## src/rtl/branch_resolve_queue_pkg.sv

```systemverilog
// Shared branch-prediction constants and types: queue depth, address/counter widths,
// predictor table sizes, and the in-flight prediction record.
package branch_resolve_queue_pkg;

  localparam int unsigned BRQ_DEPTH   = 4;
  localparam int unsigned ADDR_W      = 32;
  localparam int unsigned STAT_CNT_W  = 16;
  localparam int unsigned BHT_ENTRIES = 512;
  localparam int unsigned BTB_ENTRIES = 64;

  typedef logic [ADDR_W-1:0] addr_t;

  typedef struct packed {
    addr_t pc;
    addr_t target;
    logic  prediction;
  } brq_entry_t;

  // Fall-through fetch address; wraps at 2^32.
  function automatic addr_t next_seq_pc(input addr_t pc);
    return pc + addr_t'(4);
  endfunction

endpackage

```

## src/rtl/branch_resolve_queue_if.sv

```systemverilog
// Decode/resolve/update bundle between the pipeline (master) and the resolve queue (slave).
interface branch_resolve_queue_if
  import branch_resolve_queue_pkg::*;
#(
  parameter int unsigned CNT_W = STAT_CNT_W
) ();

  logic             dec_valid;
  addr_t            dec_pc;
  addr_t            dec_target;
  logic             dec_prediction;
  logic             res_valid;
  logic             res_taken;
  addr_t            res_target;
  logic             full;
  logic             empty;
  logic             mispredict;
  addr_t            redirect_pc;
  logic             upd_valid;
  addr_t            upd_addr;
  logic             upd_taken;
  logic             overflow;
  logic             underflow;
  logic [CNT_W-1:0] branch_count;
  logic [CNT_W-1:0] mispredict_count;

  modport master (
    output dec_valid, dec_pc, dec_target, dec_prediction,
    output res_valid, res_taken, res_target,
    input  full, empty, mispredict, redirect_pc, upd_valid, upd_addr, upd_taken,
    input  overflow, underflow, branch_count, mispredict_count
  );

  modport slave (
    input  dec_valid, dec_pc, dec_target, dec_prediction,
    input  res_valid, res_taken, res_target,
    output full, empty, mispredict, redirect_pc, upd_valid, upd_addr, upd_taken,
    output overflow, underflow, branch_count, mispredict_count
  );

endinterface

```

## src/rtl/branch_resolve_queue_bp_fifo.sv

```systemverilog
// Circular FIFO of in-flight predictions; pointers wrap modulo DEPTH (power of two).
// Flush empties the queue while still honouring a same-cycle pop; a push on flush is dropped.
module bp_fifo
  import branch_resolve_queue_pkg::*;
#(
  parameter int unsigned DEPTH = BRQ_DEPTH
) (
  input  logic       clk,
  input  logic       rst_n,
  input  logic       push_i,
  input  brq_entry_t push_dat_i,
  input  logic       pop_i,
  input  logic       flush_i,
  output logic       full_o,
  output logic       empty_o,
  output brq_entry_t head_dat_o
);

  localparam int unsigned PTR_W = $clog2(DEPTH);

  logic [PTR_W-1:0] head_q, head_d;
  logic [PTR_W-1:0] tail_q, tail_d;
  logic [PTR_W:0]   count_q, count_d;
  brq_entry_t       mem_q [DEPTH];
  logic             do_pop;
  logic             do_push;

  assign full_o     = (count_q == (PTR_W+1)'(DEPTH));
  assign empty_o    = (count_q == '0);
  assign head_dat_o = mem_q[head_q];

  // A pop frees the slot the push needs, so a full queue still accepts push+pop.
  assign do_pop  = pop_i && !empty_o;
  assign do_push = push_i && (!full_o || do_pop) && !flush_i;

  always_comb begin
    head_d  = head_q;
    tail_d  = tail_q;
    count_d = count_q;
    if (do_pop) begin
      head_d = head_q + 1'b1;
    end
    if (flush_i) begin
      tail_d  = head_d;
      count_d = '0;
    end else begin
      if (do_push) begin
        tail_d = tail_q + 1'b1;
      end
      case ({do_push, do_pop})
        2'b10:   count_d = count_q + 1'b1;
        2'b01:   count_d = count_q - 1'b1;
        default: count_d = count_q;
      endcase
    end
  end

  always_ff @(posedge clk) begin
    if (!rst_n) begin
      head_q  <= '0;
      tail_q  <= '0;
      count_q <= '0;
    end else begin
      head_q  <= head_d;
      tail_q  <= tail_d;
      count_q <= count_d;
    end
  end

  always_ff @(posedge clk) begin
    if (rst_n && do_push) begin
      mem_q[tail_q] <= push_dat_i;
    end
  end

endmodule

```

## src/rtl/branch_resolve_queue.sv

```systemverilog
// Tracks in-flight branch predictions, checks them at resolve, and emits registered
// redirect/predictor-update pulses one cycle after each resolve.
module branch_resolve_queue
  import branch_resolve_queue_pkg::*;
#(
  parameter int unsigned DEPTH = BRQ_DEPTH,
  parameter int unsigned CNT_W = STAT_CNT_W
) (
  input  logic                  clk,
  input  logic                  rst_n,
  branch_resolve_queue_if.slave brq
);

  brq_entry_t       push_dat;
  brq_entry_t       head_dat;
  logic             fifo_full;
  logic             fifo_empty;
  logic             res_ok;
  logic             mis_now;

  logic             mispredict_q, mispredict_d;
  logic             upd_valid_q, upd_valid_d;
  addr_t            redirect_pc_q, redirect_pc_d;
  addr_t            upd_addr_q, upd_addr_d;
  logic             upd_taken_q, upd_taken_d;
  logic             overflow_q, overflow_d;
  logic             underflow_q, underflow_d;
  logic [CNT_W-1:0] branch_count_q, branch_count_d;
  logic [CNT_W-1:0] mispredict_count_q, mispredict_count_d;

  assign push_dat = '{pc: brq.dec_pc, target: brq.dec_target, prediction: brq.dec_prediction};

  assign res_ok  = brq.res_valid && !fifo_empty;
  // Target only matters when the branch was actually taken.
  assign mis_now = res_ok && ((head_dat.prediction != brq.res_taken) ||
                              (brq.res_taken && (head_dat.target != brq.res_target)));

  bp_fifo #(.DEPTH(DEPTH)) u_fifo (
    .clk        (clk),
    .rst_n      (rst_n),
    .push_i     (brq.dec_valid),
    .push_dat_i (push_dat),
    .pop_i      (brq.res_valid),
    .flush_i    (mis_now),
    .full_o     (fifo_full),
    .empty_o    (fifo_empty),
    .head_dat_o (head_dat)
  );

  always_comb begin
    mispredict_d       = mis_now;
    upd_valid_d        = res_ok;
    redirect_pc_d      = redirect_pc_q;
    upd_addr_d         = upd_addr_q;
    upd_taken_d        = upd_taken_q;
    overflow_d         = overflow_q;
    underflow_d        = underflow_q;
    branch_count_d     = branch_count_q;
    mispredict_count_d = mispredict_count_q;
    if (res_ok) begin
      redirect_pc_d = brq.res_taken ? brq.res_target : next_seq_pc(head_dat.pc);
      upd_addr_d    = head_dat.pc;
      upd_taken_d   = brq.res_taken;
      if (branch_count_q != '1) begin
        branch_count_d = branch_count_q + 1'b1;
      end
    end
    if (mis_now && (mispredict_count_q != '1)) begin
      mispredict_count_d = mispredict_count_q + 1'b1;
    end
    // Full with a resolve in the same cycle is not an overflow: the pop makes room.
    if (brq.dec_valid && fifo_full && !res_ok) begin
      overflow_d = 1'b1;
    end
    if (brq.res_valid && fifo_empty) begin
      underflow_d = 1'b1;
    end
  end

  always_ff @(posedge clk) begin
    if (!rst_n) begin
      mispredict_q       <= 1'b0;
      upd_valid_q        <= 1'b0;
      redirect_pc_q      <= '0;
      upd_addr_q         <= '0;
      upd_taken_q        <= 1'b0;
      overflow_q         <= 1'b0;
      underflow_q        <= 1'b0;
      branch_count_q     <= '0;
      mispredict_count_q <= '0;
    end else begin
      mispredict_q       <= mispredict_d;
      upd_valid_q        <= upd_valid_d;
      redirect_pc_q      <= redirect_pc_d;
      upd_addr_q         <= upd_addr_d;
      upd_taken_q        <= upd_taken_d;
      overflow_q         <= overflow_d;
      underflow_q        <= underflow_d;
      branch_count_q     <= branch_count_d;
      mispredict_count_q <= mispredict_count_d;
    end
  end

  assign brq.full             = fifo_full;
  assign brq.empty            = fifo_empty;
  assign brq.mispredict       = mispredict_q;
  assign brq.redirect_pc      = redirect_pc_q;
  assign brq.upd_valid        = upd_valid_q;
  assign brq.upd_addr         = upd_addr_q;
  assign brq.upd_taken        = upd_taken_q;
  assign brq.overflow         = overflow_q;
  assign brq.underflow        = underflow_q;
  assign brq.branch_count     = branch_count_q;
  assign brq.mispredict_count = mispredict_count_q;

endmodule

```

## src/flat_wrapper.sv

```systemverilog
// flat-port wrapper written by rule: the top's interface ports become plain ports
module branch_resolve_queue_flat import branch_resolve_queue_pkg::*;
#(
  parameter int unsigned DEPTH = BRQ_DEPTH,
  parameter int unsigned CNT_W = STAT_CNT_W
)
  (clk, rst_n, brq_dec_valid, brq_dec_pc, brq_dec_target, brq_dec_prediction, brq_res_valid, brq_res_taken, brq_res_target, brq_full, brq_empty, brq_mispredict, brq_redirect_pc, brq_upd_valid, brq_upd_addr, brq_upd_taken, brq_overflow, brq_underflow, brq_branch_count, brq_mispredict_count);
  branch_resolve_queue_if #(.CNT_W(CNT_W)) brq_i ();
  input  logic clk;
  input  logic rst_n;
  input wire logic [$bits(brq_i.dec_valid)-1:0] brq_dec_valid;
  input wire logic [$bits(brq_i.dec_pc)-1:0] brq_dec_pc;
  input wire logic [$bits(brq_i.dec_target)-1:0] brq_dec_target;
  input wire logic [$bits(brq_i.dec_prediction)-1:0] brq_dec_prediction;
  input wire logic [$bits(brq_i.res_valid)-1:0] brq_res_valid;
  input wire logic [$bits(brq_i.res_taken)-1:0] brq_res_taken;
  input wire logic [$bits(brq_i.res_target)-1:0] brq_res_target;
  output wire logic [$bits(brq_i.full)-1:0] brq_full;
  output wire logic [$bits(brq_i.empty)-1:0] brq_empty;
  output wire logic [$bits(brq_i.mispredict)-1:0] brq_mispredict;
  output wire logic [$bits(brq_i.redirect_pc)-1:0] brq_redirect_pc;
  output wire logic [$bits(brq_i.upd_valid)-1:0] brq_upd_valid;
  output wire logic [$bits(brq_i.upd_addr)-1:0] brq_upd_addr;
  output wire logic [$bits(brq_i.upd_taken)-1:0] brq_upd_taken;
  output wire logic [$bits(brq_i.overflow)-1:0] brq_overflow;
  output wire logic [$bits(brq_i.underflow)-1:0] brq_underflow;
  output wire logic [$bits(brq_i.branch_count)-1:0] brq_branch_count;
  output wire logic [$bits(brq_i.mispredict_count)-1:0] brq_mispredict_count;
  assign brq_i.dec_valid = brq_dec_valid;
  assign brq_i.dec_pc = brq_dec_pc;
  assign brq_i.dec_target = brq_dec_target;
  assign brq_i.dec_prediction = brq_dec_prediction;
  assign brq_i.res_valid = brq_res_valid;
  assign brq_i.res_taken = brq_res_taken;
  assign brq_i.res_target = brq_res_target;
  assign brq_full = brq_i.full;
  assign brq_empty = brq_i.empty;
  assign brq_mispredict = brq_i.mispredict;
  assign brq_redirect_pc = brq_i.redirect_pc;
  assign brq_upd_valid = brq_i.upd_valid;
  assign brq_upd_addr = brq_i.upd_addr;
  assign brq_upd_taken = brq_i.upd_taken;
  assign brq_overflow = brq_i.overflow;
  assign brq_underflow = brq_i.underflow;
  assign brq_branch_count = brq_i.branch_count;
  assign brq_mispredict_count = brq_i.mispredict_count;
  branch_resolve_queue #(.DEPTH(DEPTH), .CNT_W(CNT_W)) u_core (.clk(clk), .rst_n(rst_n), .brq(brq_i));
endmodule
```

## config.mk

```make
export PLATFORM = ihp-sg13g2
export DESIGN_NAME = branch_resolve_queue_flat
export DESIGN_NICKNAME = d
export VERILOG_FILES = /design/src/rtl/branch_resolve_queue_pkg.sv /design/src/rtl/branch_resolve_queue_if.sv /design/src/rtl/branch_resolve_queue_bp_fifo.sv /design/src/rtl/branch_resolve_queue.sv /design/src/flat_wrapper.sv
export SDC_FILE = /design/constraint.sdc
export NUM_CORES = 1
export LEC_CHECK = 0
export BUFFER_PORTS_ARGS = -buffer_cell sg13g2_buf_2
export CAP_MARGIN = 20
export CORE_MARGIN = 20
export CORE_UTILIZATION = 60
export CTS_BUF_LIST = sg13g2_buf_8
export DETAILED_ROUTE_END_ITERATION = 8
export HOLD_SLACK_MARGIN = 0.03
export PLACE_DENSITY = 0.94
export REMOVE_ABC_BUFFERS = 1
export SETUP_SLACK_MARGIN = 0.1
export SLEW_MARGIN = 20
export SYNTH_ARGS = -nofsm -noshare
export SYNTH_HDL_FRONTEND = slang
export SYNTH_HIERARCHICAL = 1
export SYNTH_SLANG_ARGS = --single-unit
```

## constraint.sdc

```tcl
create_clock -name clk -period 3.1 [get_ports clk]
set_input_delay 0.31 -clock clk [delete_from_list [all_inputs] [get_ports clk]]
set_output_delay 0.31 -clock clk [all_outputs]
set_load 0.02 [all_outputs]
```

## ihp-sg13g2_excerpts/config.mk

```make
# From ihp-sg13g2/config.mk (excerpt)
# The design's config.mk overrides what is set with ?=.
export DONT_USE_CELLS += \
sg13g2_lgcp_1 \
sg13g2_sighold \
sg13g2_slgcp_1 \
sg13g2_dfrbp_2
export IO_PLACER_V ?= Metal2
export IO_PLACER_H ?= Metal3
export MIN_ROUTING_LAYER    ?= Metal2
export MAX_ROUTING_LAYER    ?= Metal5
```

## ihp-sg13g2_excerpts/tech.lef

```lef
# From ihp-sg13g2/lef/sg13g2_tech.lef (excerpt)
LAYER Metal1
  TYPE ROUTING ;
  DIRECTION HORIZONTAL ;
  PITCH 0.42 ;
  WIDTH 0.16 ;
END Metal1
LAYER Metal2
  TYPE ROUTING ;
  DIRECTION VERTICAL ;
  PITCH 0.48 ;
  WIDTH 0.20 ;
END Metal2
LAYER Metal3
  TYPE ROUTING ;
  DIRECTION HORIZONTAL ;
  PITCH 0.42 ;
  WIDTH 0.20 ;
END Metal3
LAYER Metal4
  TYPE ROUTING ;
  DIRECTION VERTICAL ;
  PITCH 0.48 ;
  WIDTH 0.20 ;
END Metal4
LAYER Metal5
  TYPE ROUTING ;
  DIRECTION HORIZONTAL ;
  PITCH 0.42 ;
  WIDTH 0.20 ;
END Metal5
# From ihp-sg13g2/lef/sg13g2_stdcell.lef (excerpt)
SITE CoreSite
  CLASS CORE ;
  SIZE 0.48 BY 3.78 ;
END CoreSite
```

## ihp-sg13g2_excerpts/setRC.tcl

```tcl
# From ihp-sg13g2/setRC.tcl (excerpt)
# Resistance in kohm and capacitance in pF, per um of wire. Final timing uses extracted values instead.
set_layer_rc -layer Metal2 -resistance 2.53519E-03 -capacitance 1.69121E-04
set_layer_rc -layer Metal3 -resistance 1.54329E-03 -capacitance 1.82832E-04
set_layer_rc -layer Metal4 -resistance 6.31424E-04 -capacitance 1.66454E-04
set_layer_rc -layer Metal5 -resistance 6.84051E-04 -capacitance 8.57431E-05
set_wire_rc -signal -resistance 2.07259E-03 -capacitance 1.73072E-04
set_wire_rc -clock -resistance 2.48603E-03 -capacitance 1.44812E-04
```

## ihp-sg13g2_excerpts/cells.lib

```liberty
/* Excerpt of the cell library that the flow read, with its values unchanged. Cells: for some kinds
   of gate, the type with the most instances after synthesis (run 1). Some cells of the worst setup
   path after layout (run 1) are included. Some of that path's arcs have their delay table, in full.
   Of an arc's conditions, only those that set its delay on the path are kept. Other cells,
   attributes and tables are omitted. */
/* ihp-sg13g2/lib/sg13g2_stdcell_typ_1p20V_25C.lib */
library (sg13g2_stdcell_typ_1p20V_25C) {
  delay_model : table_lookup;
  capacitive_load_unit (1,pf);
  leakage_power_unit : "1pW";
  time_unit : "1ns";
  voltage_unit : "1V";
  nom_temperature : 25;
  nom_voltage : 1.2;
  operating_conditions (sg13g2_stdcell_typ_1p20V_25C) {
    process : 1;
    temperature : 25;
    voltage : 1.2;
  }
  lu_table_template (TIMING_DELAY_7x7ds1) {
    variable_1 : input_net_transition;
    variable_2 : total_output_net_capacitance;
  }
  cell (sg13g2_dfrbpq_1) {
    area : 48.9888;
    cell_leakage_power : 510.516;
    pin (Q) {
      direction : "output";
      function : "IQ";
      max_capacitance : 0.3;
    }
    pin (CLK) {
      direction : "input";
      capacitance : 0.00276968;
    }
    pin (D) {
      direction : "input";
      capacitance : 0.00141962;
    }
    pin (RESET_B) {
      direction : "input";
      capacitance : 0.00508666;
    }
    ff (IQ,IQN) {
      clear : "RESET_B'";
      clocked_on : "CLK";
      next_state : "D";
    }
  }
  cell (sg13g2_mux2_1) {
    area : 18.144;
    cell_leakage_power : 246.339;
    pin (X) {
      direction : "output";
      function : "(!S*A0)+(S*A1)";
      max_capacitance : 0.3;
      timing () {
        related_pin : "S";
        timing_sense : negative_unate;
        timing_type : combinational;
        when : "(A0 * !A1)";
        cell_rise (TIMING_DELAY_7x7ds1) {
          index_1 ("0.0186, 0.0966, 0.174, 0.3294, 0.6408, 1.263, 2.5074");
          index_2 ("0.001, 0.0234, 0.039, 0.0648, 0.108, 0.18, 0.3");
          values ( \
            "0.115562, 0.184804, 0.228487, 0.300162, 0.420002, 0.619189, 0.950864", \
            "0.148863, 0.218209, 0.261906, 0.333675, 0.453421, 0.652689, 0.984593", \
            "0.169573, 0.238893, 0.282511, 0.354227, 0.473924, 0.673092, 1.00505", \
            "0.198968, 0.268352, 0.312032, 0.383808, 0.503451, 0.702602, 1.03451", \
            "0.239616, 0.309238, 0.352924, 0.424786, 0.544443, 0.743686, 1.07545", \
            "0.291374, 0.361519, 0.405289, 0.477068, 0.596893, 0.796155, 1.12786", \
            "0.354329, 0.426147, 0.46997, 0.541779, 0.661602, 0.861093, 1.19323" \
          );
        }
      }
    }
    pin (A0) {
      direction : "input";
      capacitance : 0.00278055;
    }
    pin (A1) {
      direction : "input";
      capacitance : 0.00288461;
    }
    pin (S) {
      direction : "input";
      capacitance : 0.00505031;
    }
  }
  cell (sg13g2_nand2_1) {
    area : 7.2576;
    cell_leakage_power : 81.2456;
    pin (Y) {
      direction : "output";
      function : "!(A*B)";
      max_capacitance : 0.3;
    }
    pin (A) {
      direction : "input";
      capacitance : 0.00288593;
    }
    pin (B) {
      direction : "input";
      capacitance : 0.00297812;
    }
  }
  cell (sg13g2_nand3b_1) {
    area : 12.7008;
    pin (Y) {
      direction : "output";
      function : "!(!A_N*B*C)";
      max_capacitance : 0.3;
      timing () {
        related_pin : "A_N";
        timing_sense : positive_unate;
        timing_type : combinational;
        cell_fall (TIMING_DELAY_7x7ds1) {
          index_1 ("0.0186, 0.0966, 0.174, 0.3294, 0.6408, 1.263, 2.5074");
          index_2 ("0.001, 0.0234, 0.039, 0.0648, 0.108, 0.18, 0.3");
          values ( \
            "0.0761481, 0.214057, 0.307378, 0.461502, 0.71923, 1.14883, 1.86472", \
            "0.107709, 0.245637, 0.339225, 0.493611, 0.751407, 1.18122, 1.89755", \
            "0.127132, 0.265134, 0.35891, 0.513288, 0.772956, 1.2013, 1.91731", \
            "0.155041, 0.292877, 0.386609, 0.541097, 0.799201, 1.22905, 1.94541", \
            "0.192686, 0.330485, 0.424028, 0.578499, 0.836764, 1.26663, 1.98261", \
            "0.239366, 0.381156, 0.473999, 0.627672, 0.88559, 1.31557, 2.03175", \
            "0.293573, 0.447047, 0.540555, 0.693723, 0.950757, 1.38022, 2.09688" \
          );
        }
      }
    }
    pin (A_N) {
      direction : "input";
      capacitance : 0.00222256;
    }
    pin (B) {
      direction : "input";
      capacitance : 0.00297309;
    }
    pin (C) {
      direction : "input";
      capacitance : 0.00298984;
    }
  }
  cell (sg13g2_nor2b_1) {
    area : 9.072;
    pin (Y) {
      direction : "output";
      function : "!(A+!B_N)";
      max_capacitance : 0.3;
      timing () {
        related_pin : "A";
        timing_sense : negative_unate;
        timing_type : combinational;
        cell_fall (TIMING_DELAY_7x7ds1) {
          index_1 ("0.0186, 0.0966, 0.174, 0.3294, 0.6408, 1.263, 2.5074");
          index_2 ("0.001, 0.0234, 0.039, 0.0648, 0.108, 0.18, 0.3");
          values ( \
            "0.0218649, 0.0737125, 0.108211, 0.165156, 0.260477, 0.419347, 0.684112", \
            "0.0430792, 0.119788, 0.157283, 0.215415, 0.310776, 0.469645, 0.734273", \
            "0.0544813, 0.15415, 0.198173, 0.261727, 0.359744, 0.518857, 0.783385", \
            "0.0687593, 0.205549, 0.262289, 0.339516, 0.449647, 0.615229, 0.880707", \
            "0.0872191, 0.280762, 0.358065, 0.460062, 0.597672, 0.79008, 1.07372", \
            "0.108967, 0.384378, 0.495463, 0.635317, 0.822715, 1.06855, 1.40809", \
            "0.130693, 0.515384, 0.677396, 0.882971, 1.1426, 1.48354, 1.92662" \
          );
        }
      }
    }
    pin (A) {
      direction : "input";
      capacitance : 0.00292348;
    }
    pin (B_N) {
      direction : "input";
      capacitance : 0.00226593;
    }
  }
}
```

; Word level (Yosys, flattened, before mapping)
; Memories as Yosys holds them, arrays and structs flattened. A register that Yosys moved wholly into a read port is not among the register bits.
; Cells that the tools add are included.
[classes]
n_addsub = 7
n_mul = 0
n_div = 0
n_lt_le_gt_ge = 0
eq_ne = 7
n_shift = 0
muxes = 8
bitwise = 1
n_reduce_logical = 21
[ops]
columns = cell, n
row1 = "16-bit by 1-bit adder with 16-bit output, second input constant", 2
row2 = "32-bit by 3-bit adder with 32-bit output, second input constant", 1
row3 = 32-bit two-way mux, 1
row4 = "16-bit != test, second input constant", 2
row5 = 32-bit != test, 1
row6 = 1-bit logical AND, 10
row7 = 2-bit two-way mux, 4
row8 = 3-bit one-hot mux with 2 select lines, 1
row9 = "2-bit by 1-bit adder with 2-bit output, second input constant", 2
row10 = 1-bit logical NOT, 4
row11 = 2-bit nonzero test, 2
row12 = "3-bit by 1-bit adder with 3-bit output, second input constant", 1
row13 = "3-bit equality test, second input constant", 1
row14 = 3-bit logical NOT, 1
row15 = "3-bit by 1-bit subtractor with 3-bit output, second input constant", 1
row16 = "2-bit by 1-bit equality test with 1-bit output, second input constant", 1
row17 = "2-bit equality test, second input constant", 1
row18 = 1-bit logical OR, 2
row19 = 1-bit two-way mux, 2
row20 = 2-bit AND reduction, 1
row21 = 2-bit OR reduction, 1
row22 = 1-bit != test, 1
row23 = 1-bit inverter, 1
[totals]
regBits = 108
latchBits = 0
ram_bits = 260
mem_bits_ro = 0
input_bits = 102
output_inout_bits = 103
wordCells = 57
memories = 1
[mem_list]
columns = name, depth, width, read_ports, rd_clocked_by_memory_dff, wr, line
row1 = u_core.u_fifo.mem_q, 4, 65, 1, 1, 1, branch_resolve_queue_bp_fifo.sv:24  ; brq_entry_t mem_q [DEPTH];

; Longest topological paths before layout
; Gate-level depths: netlist (run 1).
[depth]
ltp_word = 9
mapped_depth = 19
mapped_depth_nobuf = 10

; Cells and area by module
; The synthesis (run 1) kept the hierarchy.
[modules_own_cells]
columns = mod, instances, cells_each, area_per_inst_um2, seq_area_each_um2
row1 = bp_fifo, 1, 706, 22271.7, 13080.0
row2 = branch_resolve_queue, 1, 656, 10416.5, 4947.9

; Worst setup path before layout (run 1)
; No wires, ideal clock.
[synth_path]
path_type = register to register
startpoint = register, netlist name u_core/u_fifo/head_q[0]
endpoint = memory u_core/u_fifo/mem_q[0][0] (netlist name)
setup_ns = 0.122
arrival_time_ns = 2.623
required_ns = 2.978
slack_ns = 0.356
stages_incl_launch_ff = 20
n_path_buf = 9
synth_period_minus_slack_ns = 2.744
cell_sequence = dfrbpq_1 > buf_2 > buf_2 > buf_2 > mux4_1 > xor2_1 > nor4_1 > nand4_1 > nor4_1 > buf_8 > buf_8 > nor2b_1 > buf_8 > nand3b_1 > a21oi_2 > and3_1 > buf_8 > buf_16 > buf_16 > mux2_1
[synth_rtl]
columns = element, line
row1 = end: declaration, branch_resolve_queue_bp_fifo.sv:24

; Use of the excerpt's cells after synthesis (run 1)
[synth_cells_by_type]
columns = cell_type, n, total_area_um2
row1 = dfrbpq_1, 368, 18027.9
row2 = mux2_1, 267, 4844.4
row3 = nand2_1, 121, 878.2
row4 = nor2b_1, 5, 45.4
row5 = nand3b_1, 4, 50.8
row6 = types not in the excerpt (33), 597, 8841.5
row7 = total, 1362, 32688.2

; Slew, load and delay along the final worst setup path (run 1)
; Extracted parasitics: loads include the wires, and delays are computed at the effective capacitance, not at the whole load.
[layout_path_start]
path_type = register to register
launch_clock_arrival_ns = 0.2972
[layout_path_arcs]
columns = cell_type, arc, edge_in_out, input_wire_delay_ns, input_slew_ns, fanout, output_load_pF, arc_delay_ns
row1 = dfrbpq_1, CLK -> Q, rise -> rise, 0.0000, 0.0311, 7, 0.0424, 0.2800
row2 = buf_4, A -> X, rise -> rise, 0.0003, 0.1768, 7, 0.0903, 0.2162
row3 = mux4_1, S0 -> X, rise -> fall, 0.0042, 0.1088, 1, 0.0088, 0.2665
row4 = xor2_1, B -> X, fall -> fall, 0.0001, 0.0548, 1, 0.0051, 0.1066
row5 = nor4_1, A -> Y, fall -> rise, 0.0001, 0.0549, 1, 0.0186, 0.3376
row6 = nand4_1, A -> Y, rise -> fall, 0.0005, 0.3573, 1, 0.0118, 0.2466
row7 = nor4_2, B -> Y, fall -> rise, 0.0002, 0.2047, 2, 0.0087, 0.2005
row8 = nor2b_1, A -> Y, rise -> fall, 0.0001, 0.1453, 2, 0.0052, 0.0673
row9 = nand3b_1, A_N -> Y, fall -> fall, 0.0000, 0.0450, 1, 0.0061, 0.1182
row10 = a21oi_2, B1 -> Y, fall -> rise, 0.0000, 0.0808, 5, 0.0199, 0.1204
row11 = nand3_1, C -> Y, rise -> fall, 0.0003, 0.1106, 2, 0.0137, 0.1667
row12 = buf_2, A -> X, fall -> fall, 0.0002, 0.1377, 7, 0.0548, 0.1817
row13 = buf_1, A -> X, fall -> fall, 0.0023, 0.0936, 8, 0.0623, 0.2266
row14 = mux2_1, S -> X, fall -> rise, 0.0021, 0.1967, 1, 0.0059, 0.1891
[layout_path_end]
arrival_time_ns = 3.0314
required_ns = 3.2815
slack_ns = 0.2502

==> reports/metrics.csv, run 1 <==
metric,value,unit
worst setup path startpoint,u_core/u_fifo/head_q[0],
leading area contributor after synthesis,dfrbpq_1,
die area,0.07475,mm2
Crit Path Max Fanout,8,
Critical Path AT,3.03,ns
yosys warns,5,
Mean Syn Cell Area,24.00,um2
grt ovf,0,
Initial Util,0.6090,
I/O Buffers,204,
# Taps,0,
final WL,66350,um
Die Ht,273.4,um
DRC viols,0,
clock tree sinks,368,
maxcap violations,0,
CTS root buf,buf_8,
DR vias,12290,
Pleak,1251,nW
largest net degree at the start of global routing,9,
Pre-antenna DRT Iters,5,
endpoints failing hold,0,
post-synthesis sequential area ratio,0.5515,
First DRT Iteration DRCs,807,
#FFs+latches synth,368,
worst hold slack,0.2265,ns
DP Area,0.03653,mm2
H-Tree Depth,3,
outcome,completed,
Final #Nets,2132,
num rows,61,
final-report setup violation count,0,
post-synth top area share,0.5515,
Power Dens Cells,346.4,mW/mm2
RSZ-0062 raised after global routing,no,
Max clock buf depth,3,
max-fanout violation count,0,
Final Max Tran Viols,0,
Hold Buf Count CTS,0,
crit share post-route,0.9193,
Finished Cell Area,0.03792,mm2
Period minus WS final,2.850,ns
Setup CP Type,register to register,
CTS tree,done,
antenna cells,0,
core footprint,0.05368,mm2
Worst slew margin,0.7687,
hold path startpoint,brq_dec_pc[19],
IO Pins,205,
worst min-delay path class,input port to register,
DR vias/cell,6.055,
peak supply drop,5530,uV
Metal4 Wirelength,2368,um
cell area after synthesis,0.03269,mm2
Die W,273.4,um
fraction of layout cells with a size suffix above 1,0.1507,
first-pass GRT wire length,99140,um
Placer Congestion,0.5203,
total CTS buffers,55,
Final HPWL DP,53040,um
r2r setup slk,0.25,ns
routed wire length on Metal3,28690,um
startpoint types,register,
largest cells by area after synthesis,"dfrbpq_1 (55%), mux2_1 (15%), mux4_1 (7.6%)",
gr usage total,0.1152,
Post-Synthesis Cells,1362,
wire length per cell,32.68,um
transition time of the tightest slew-check pin,0.5800,ns
Clock Skew,0.01223,ns
synth unique cells,38,
R2R Path Start,u_core/u_fifo/head_q[0],
"Reg clk slew, reported paths",0.03,ns
area grow syn2layout,15.99,%
Max Fclk,350.9,MHz
Worst-Skew Late Latency,0.30,ns
initial antenna violation count,0,
Worst Setup End Kind,register,
CP required,3.28,ns
vias in the first global route,13010,
Metal2 Wirelength,35250,um
ANT nets after route,0,
## Yosys cell counts
| master | number |
|---|---|
| a21oi_2 | 2 |
| nor4_2 | 3 |
| or2_1 | 6 |
| a221oi_1 | 10 |
| xor2_1 | 49 |
| tiehi | 2 |
| or4_1 | 1 |
| nand2_2 | 1 |
| buf_8 | 10 |
| nand3_1 | 37 |
| buf_1 | 43 |
| nand4_1 | 25 |
| a21o_1 | 11 |
| o21ai_1 | 38 |
| nor3_2 | 1 |
| nand2_1 | 121 |
| xnor2_1 | 29 |
| nor2_1 | 51 |
| and3_1 | 17 |
| a21oi_1 | 62 |
| nand2b_1 | 6 |
| nor3_1 | 18 |
| mux4_1 | 65 |
| buf_4 | 10 |
| nor2b_2 | 1 |
| and2_1 | 11 |
| nand3b_1 | 4 |
| dfrbpq_1 | 368 |
| and4_1 | 2 |
| mux2_1 | 267 |
| nor4_1 | 13 |
| buf_2 | 12 |
| nor2_2 | 2 |
| inv_1 | 25 |
| nor2b_1 | 5 |
| or3_1 | 10 |
| buf_16 | 23 |
| a22oi_1 | 1 |
## layout by cell type (no fill, tap or decap), types with 38 or more instances in the layout
cell,synthesis,layout
a21oi_1,62,62
o21ai_1,38,38
nand2_1,121,121
buf_8,10,63
tiehi,2,368
mux2_1,267,267
nor2_1,51,51
mux4_1,65,65
buf_1,43,107
xor2_1,49,49
buf_2,12,220
dfrbpq_1,368,367
## area by class of cell
class	instances	area (um2)
Clock buffer	57	1344
Fill cell	2209	15760
Multi-Input combinational cell	869	12680
Timing Repair Buffer	343	3059
Sequential cell	368	18030
Tie cell	368	2671
Inverter	25	136.1
## registers in the layout, summed over array words and instances, names as in the netlist, 2 cells and up
signal and count:
u_core/brq.mispredict_count 16, u_core/brq.redirect_pc 32, u_core/u_fifo/tail_q 2, u_core/u_fifo/count_q 3
u_core/brq.branch_count 16, u_core/u_fifo/mem_q 260, u_core/u_fifo/head_q 2, u_core/brq.upd_addr 32
## stage by stage
step                      setup TNS (ns)  setup WS [ns]    util  cells  power [mW]
final                                  0         0.2502  0.7063   2030       13.13
after global placement                 0         0.1463  0.6805   1971       10.47
after CTS                              0         0.1660  0.7056   2028       13.11
after floorplan                 -1058.24         -4.149       -   1630       10.03
after detailed placement               0         0.1871  0.6805   1971       10.64
after global routing                   0         0.1042  0.7063   2030       13.53
## where the power goes
group / total, mW / internal (mW) / switching (mW)
logic: 2.07 / 1.16 / 0.915
registers: 8.56 / 8.08 / 0.479
clock network: 2.51 / 1.35 / 1.15
## metal layers
layer	track usage	share of wire
Metal3	0.1779	0.43
Metal2	0.2883	0.53
Metal4	0.006259	0.036
Metal5	0	0.00060
## path summary, 6_finish.rpt
| path | endpoint | cells after the start |
|---|---|---|
| min | u_core/u_fifo/mem_q[0][52] | 2 |
| max | u_core/u_fifo/mem_q[3][48] | 13 |
| max reg2reg | u_core/u_fifo/mem_q[3][48] | 13 |
| min reg2reg | u_core/brq.underflow | 2 |
## worst max-delay path, stage by stage, from the launching register on
cell      delay [ns]
dfrbpq_1        0.28
buf_4           0.22
mux4_1          0.27
xor2_1          0.11
nor4_1          0.34
nand4_1         0.25
nor4_2          0.20
nor2b_1         0.07
nand3b_1        0.12
a21oi_2         0.12
nand3_1         0.17
buf_2           0.18
buf_1           0.23
mux2_1          0.19
## logic make-up (layout without fill, tap and decap cells)
family | after synthesis | in the layout | synth area share
and+or+nand+nor | 335 | 335 | 0.09114
AOI/OAI and AO/OA | 124 | 124 | 0.03769
xor gates and xnor gates | 78 | 78 | 0.03464
other | 2 | 368 | 0.0004441
buffers and inverters | 123 | 425 | 0.06061
DFF | 368 | 368 | 0.5515
muxes | 332 | 332 | 0.2240
## what timing repair did
action	4_1_cts	5_1_grt
hold endpoints to repair	0	0
setup buffers	0	2
setup endpoints to repair	0	221
resized for setup	0	8
Power figures use the tool's default switching activity.
==> run 2, diff against run 1 <==
--- a/config.mk
+++ b/config.mk
@@ -13,8 +13,6 @@
 export DETAILED_ROUTE_END_ITERATION = 8
 export HOLD_SLACK_MARGIN = 0.03
 export PLACE_DENSITY = 0.94
-export REMOVE_ABC_BUFFERS = 1
-export SETUP_SLACK_MARGIN = 0.1
 export SLEW_MARGIN = 20
 export SYNTH_ARGS = -nofsm -noshare
 export SYNTH_HDL_FRONTEND = slang
==> run 2 against run 1 <==
  * Register-to-register slack got worse by 0.04 ns
  * Critical endpoint is now u_core/u_fifo/mem_q[1][32]
  * Die area unchanged
  * Via count increased by 2.6%
  * First-iteration DRC count is 15% higher
  * Hold slack better by 0.0021 ns
  * Sequential power about the same
  * Largest cell class unchanged
  * Critical path type unchanged
  * Largest power group unchanged
==> reports/metrics.csv, run 2 (synthesized netlist as in run 1, its figures left out) <==
metric,value,unit
outcome,completed,
Die W,273.4,um
transition time of the tightest slew-check pin,0.4265,ns
First DRT Iteration DRCs,930,
I/O Buffers,204,
"CP delay by family, top",simple AND/OR/NAND/NOR gates,
Critical Path AT,3.06,ns
Setup CP Type,register to register,
IO Pins,205,
Sequential cell area,0.01803,mm2
Max clock buf depth,3,
DRC viols,0,
"Reg clk slew, reported paths",0.03,ns
num rows,61,
slowest CP cell,dfrbpq_1,
CTS tree,done,
fraction of layout cells with a size suffix above 1,0.1493,
Largest register FFs,260,
# Taps,0,
crit share post-route,0.9315,
peak supply drop,8441,uV
final-report setup violation count,0,
RSZ-0062 raised after global routing,no,
CP cell instances,"buf_8, buf_2, mux4_1, xor2_1, nor4_1, nand2_1, nor4_2, nor2b_1, nand3b_1, a21oi_2, nand3_1, buf_2, buf_2, buf_2, mux2_1",
Clock Skew,0.01355,ns
antenna cells,0,
maxcap violations,0,
Worst path most repeated cell,buf_2,
Initial Util,0.6090,
grt ovf,0,
Pleak,1260,nW
vias in the first global route,12880,
Worst Reg-to-Reg Cells,15,
area grow syn2layout,15.84,%
H-Tree Depth,3,
DR vias,12610,
first-pass GRT wire length,100600,um
post-route setup TNS,0,ns
Hold Buf Count CTS,0,
wire length per cell,33.78,um
Final #Nets,2131,
r2r setup slk,0.21,ns
Crit. path cell count,15,
largest net degree at the start of global routing,9,
most frequent cells in the layout,"dfrbpq_1 (368), tiehi (368), mux2_1 (267)",
final WL,68530,um
Crit Path Max Fanout,8,
endpoints failing hold,0,
DR vias/cell,6.214,
Final Total Pwr,13.20,mW
Multi-input gate area,0.01270,mm2
clock tree sinks,368,
startpoint types,register,
Pre-antenna DRT Iters,5,
R2R Path Start,u_core/u_fifo/head_q[0],
Period minus WS final,2.888,ns
Worst Setup End Kind,register,
total CTS buffers,55,
die area,0.07475,mm2
buffer and inverter count on the worst path,5,
Reg with most FFs,u_core/u_fifo/mem_q,
Worst R2R End,u_core/u_fifo/mem_q[1][32],
Final Max Tran Viols,0,
fill count,2160,
ANT nets after route,0,
max-fanout violation count,0,
Placer Congestion,0.5059,
Worst-Skew Late Latency,0.30,ns
Die Ht,273.4,um
Final HPWL DP,54920,um
Max Fclk,346.3,MHz
initial antenna violation count,0,
gr usage total,0.1179,
worst min-delay path class,input port to register,
CP peak stage delay,0.31,ns
CP required,3.27,ns
Worst slew margin,0.8299,
core footprint,0.05368,mm2
CTS root buf,buf_8,
worst setup path startpoint,u_core/u_fifo/head_q[0],
Power Dens Cells,348.5,mW/mm2
crit path capture,u_core/u_fifo/mem_q[1][32],
==> run 2: metal layers <==
layer | GRT usage | vias up | wire [um]
Metal1 | - | 6207 | -
Metal3 | 0.1732 | 481 | 28400
Metal2 | 0.3013 | 5909 | 36140
Metal5 | 0.001537 | - | 286
Metal4 | 0.009389 | 12 | 3706
==> run 2: layout make-up <==
type                       count  share of cell area
sequential                   368              0.4761
multi-input combinational    869              0.3353
timing repair buffer         342             0.07897
tie                          368             0.07053
clock buffer                  57             0.03551
inverter                      25            0.003594
==> run 2: timing repair <==
action,CTS,global route
setup buffers,0,0
resized for setup,0,6
setup endpoints to repair,0,8
==> run 2: report_power, final <==
part           internal, mW  switching [mW]
clock network          1.35            1.16
registers              8.08           0.495
logic                  1.15           0.955
total                  10.6            2.61
==> run 2: worst min path at each step <==
stage,startpoint,end,depth (start not counted)
detailed placement,u_core/brq.redirect_pc[10],u_core/brq.redirect_pc[10],2
CTS,brq_dec_pc[7],u_core/u_fifo/mem_q[0][40],2
global placement,u_core/brq.underflow,u_core/brq.underflow,2
finish,brq_dec_pc[9],u_core/u_fifo/mem_q[1][42],2
floorplan,u_core/u_fifo/mem_q[0][0],u_core/u_fifo/mem_q[0][0],1
global route,brq_dec_target[12],u_core/u_fifo/mem_q[2][13],2
==> run 2: per-stage QoR <==
stage,setup WS (ns),cells,utilization,area (um2),hold slack [ns]
floorplan,0.3558,1728,-,35340,0.2986
global placement,0.3725,1971,0.6795,36470,0.2742
detailed placement,0.1456,1972,0.6796,36480,0.2892
CTS,0.1225,2029,0.7046,37820,0.2032
global route,0.07178,2029,0.7054,37870,0.1918
finish,0.2124,2029,0.7054,37870,0.2286
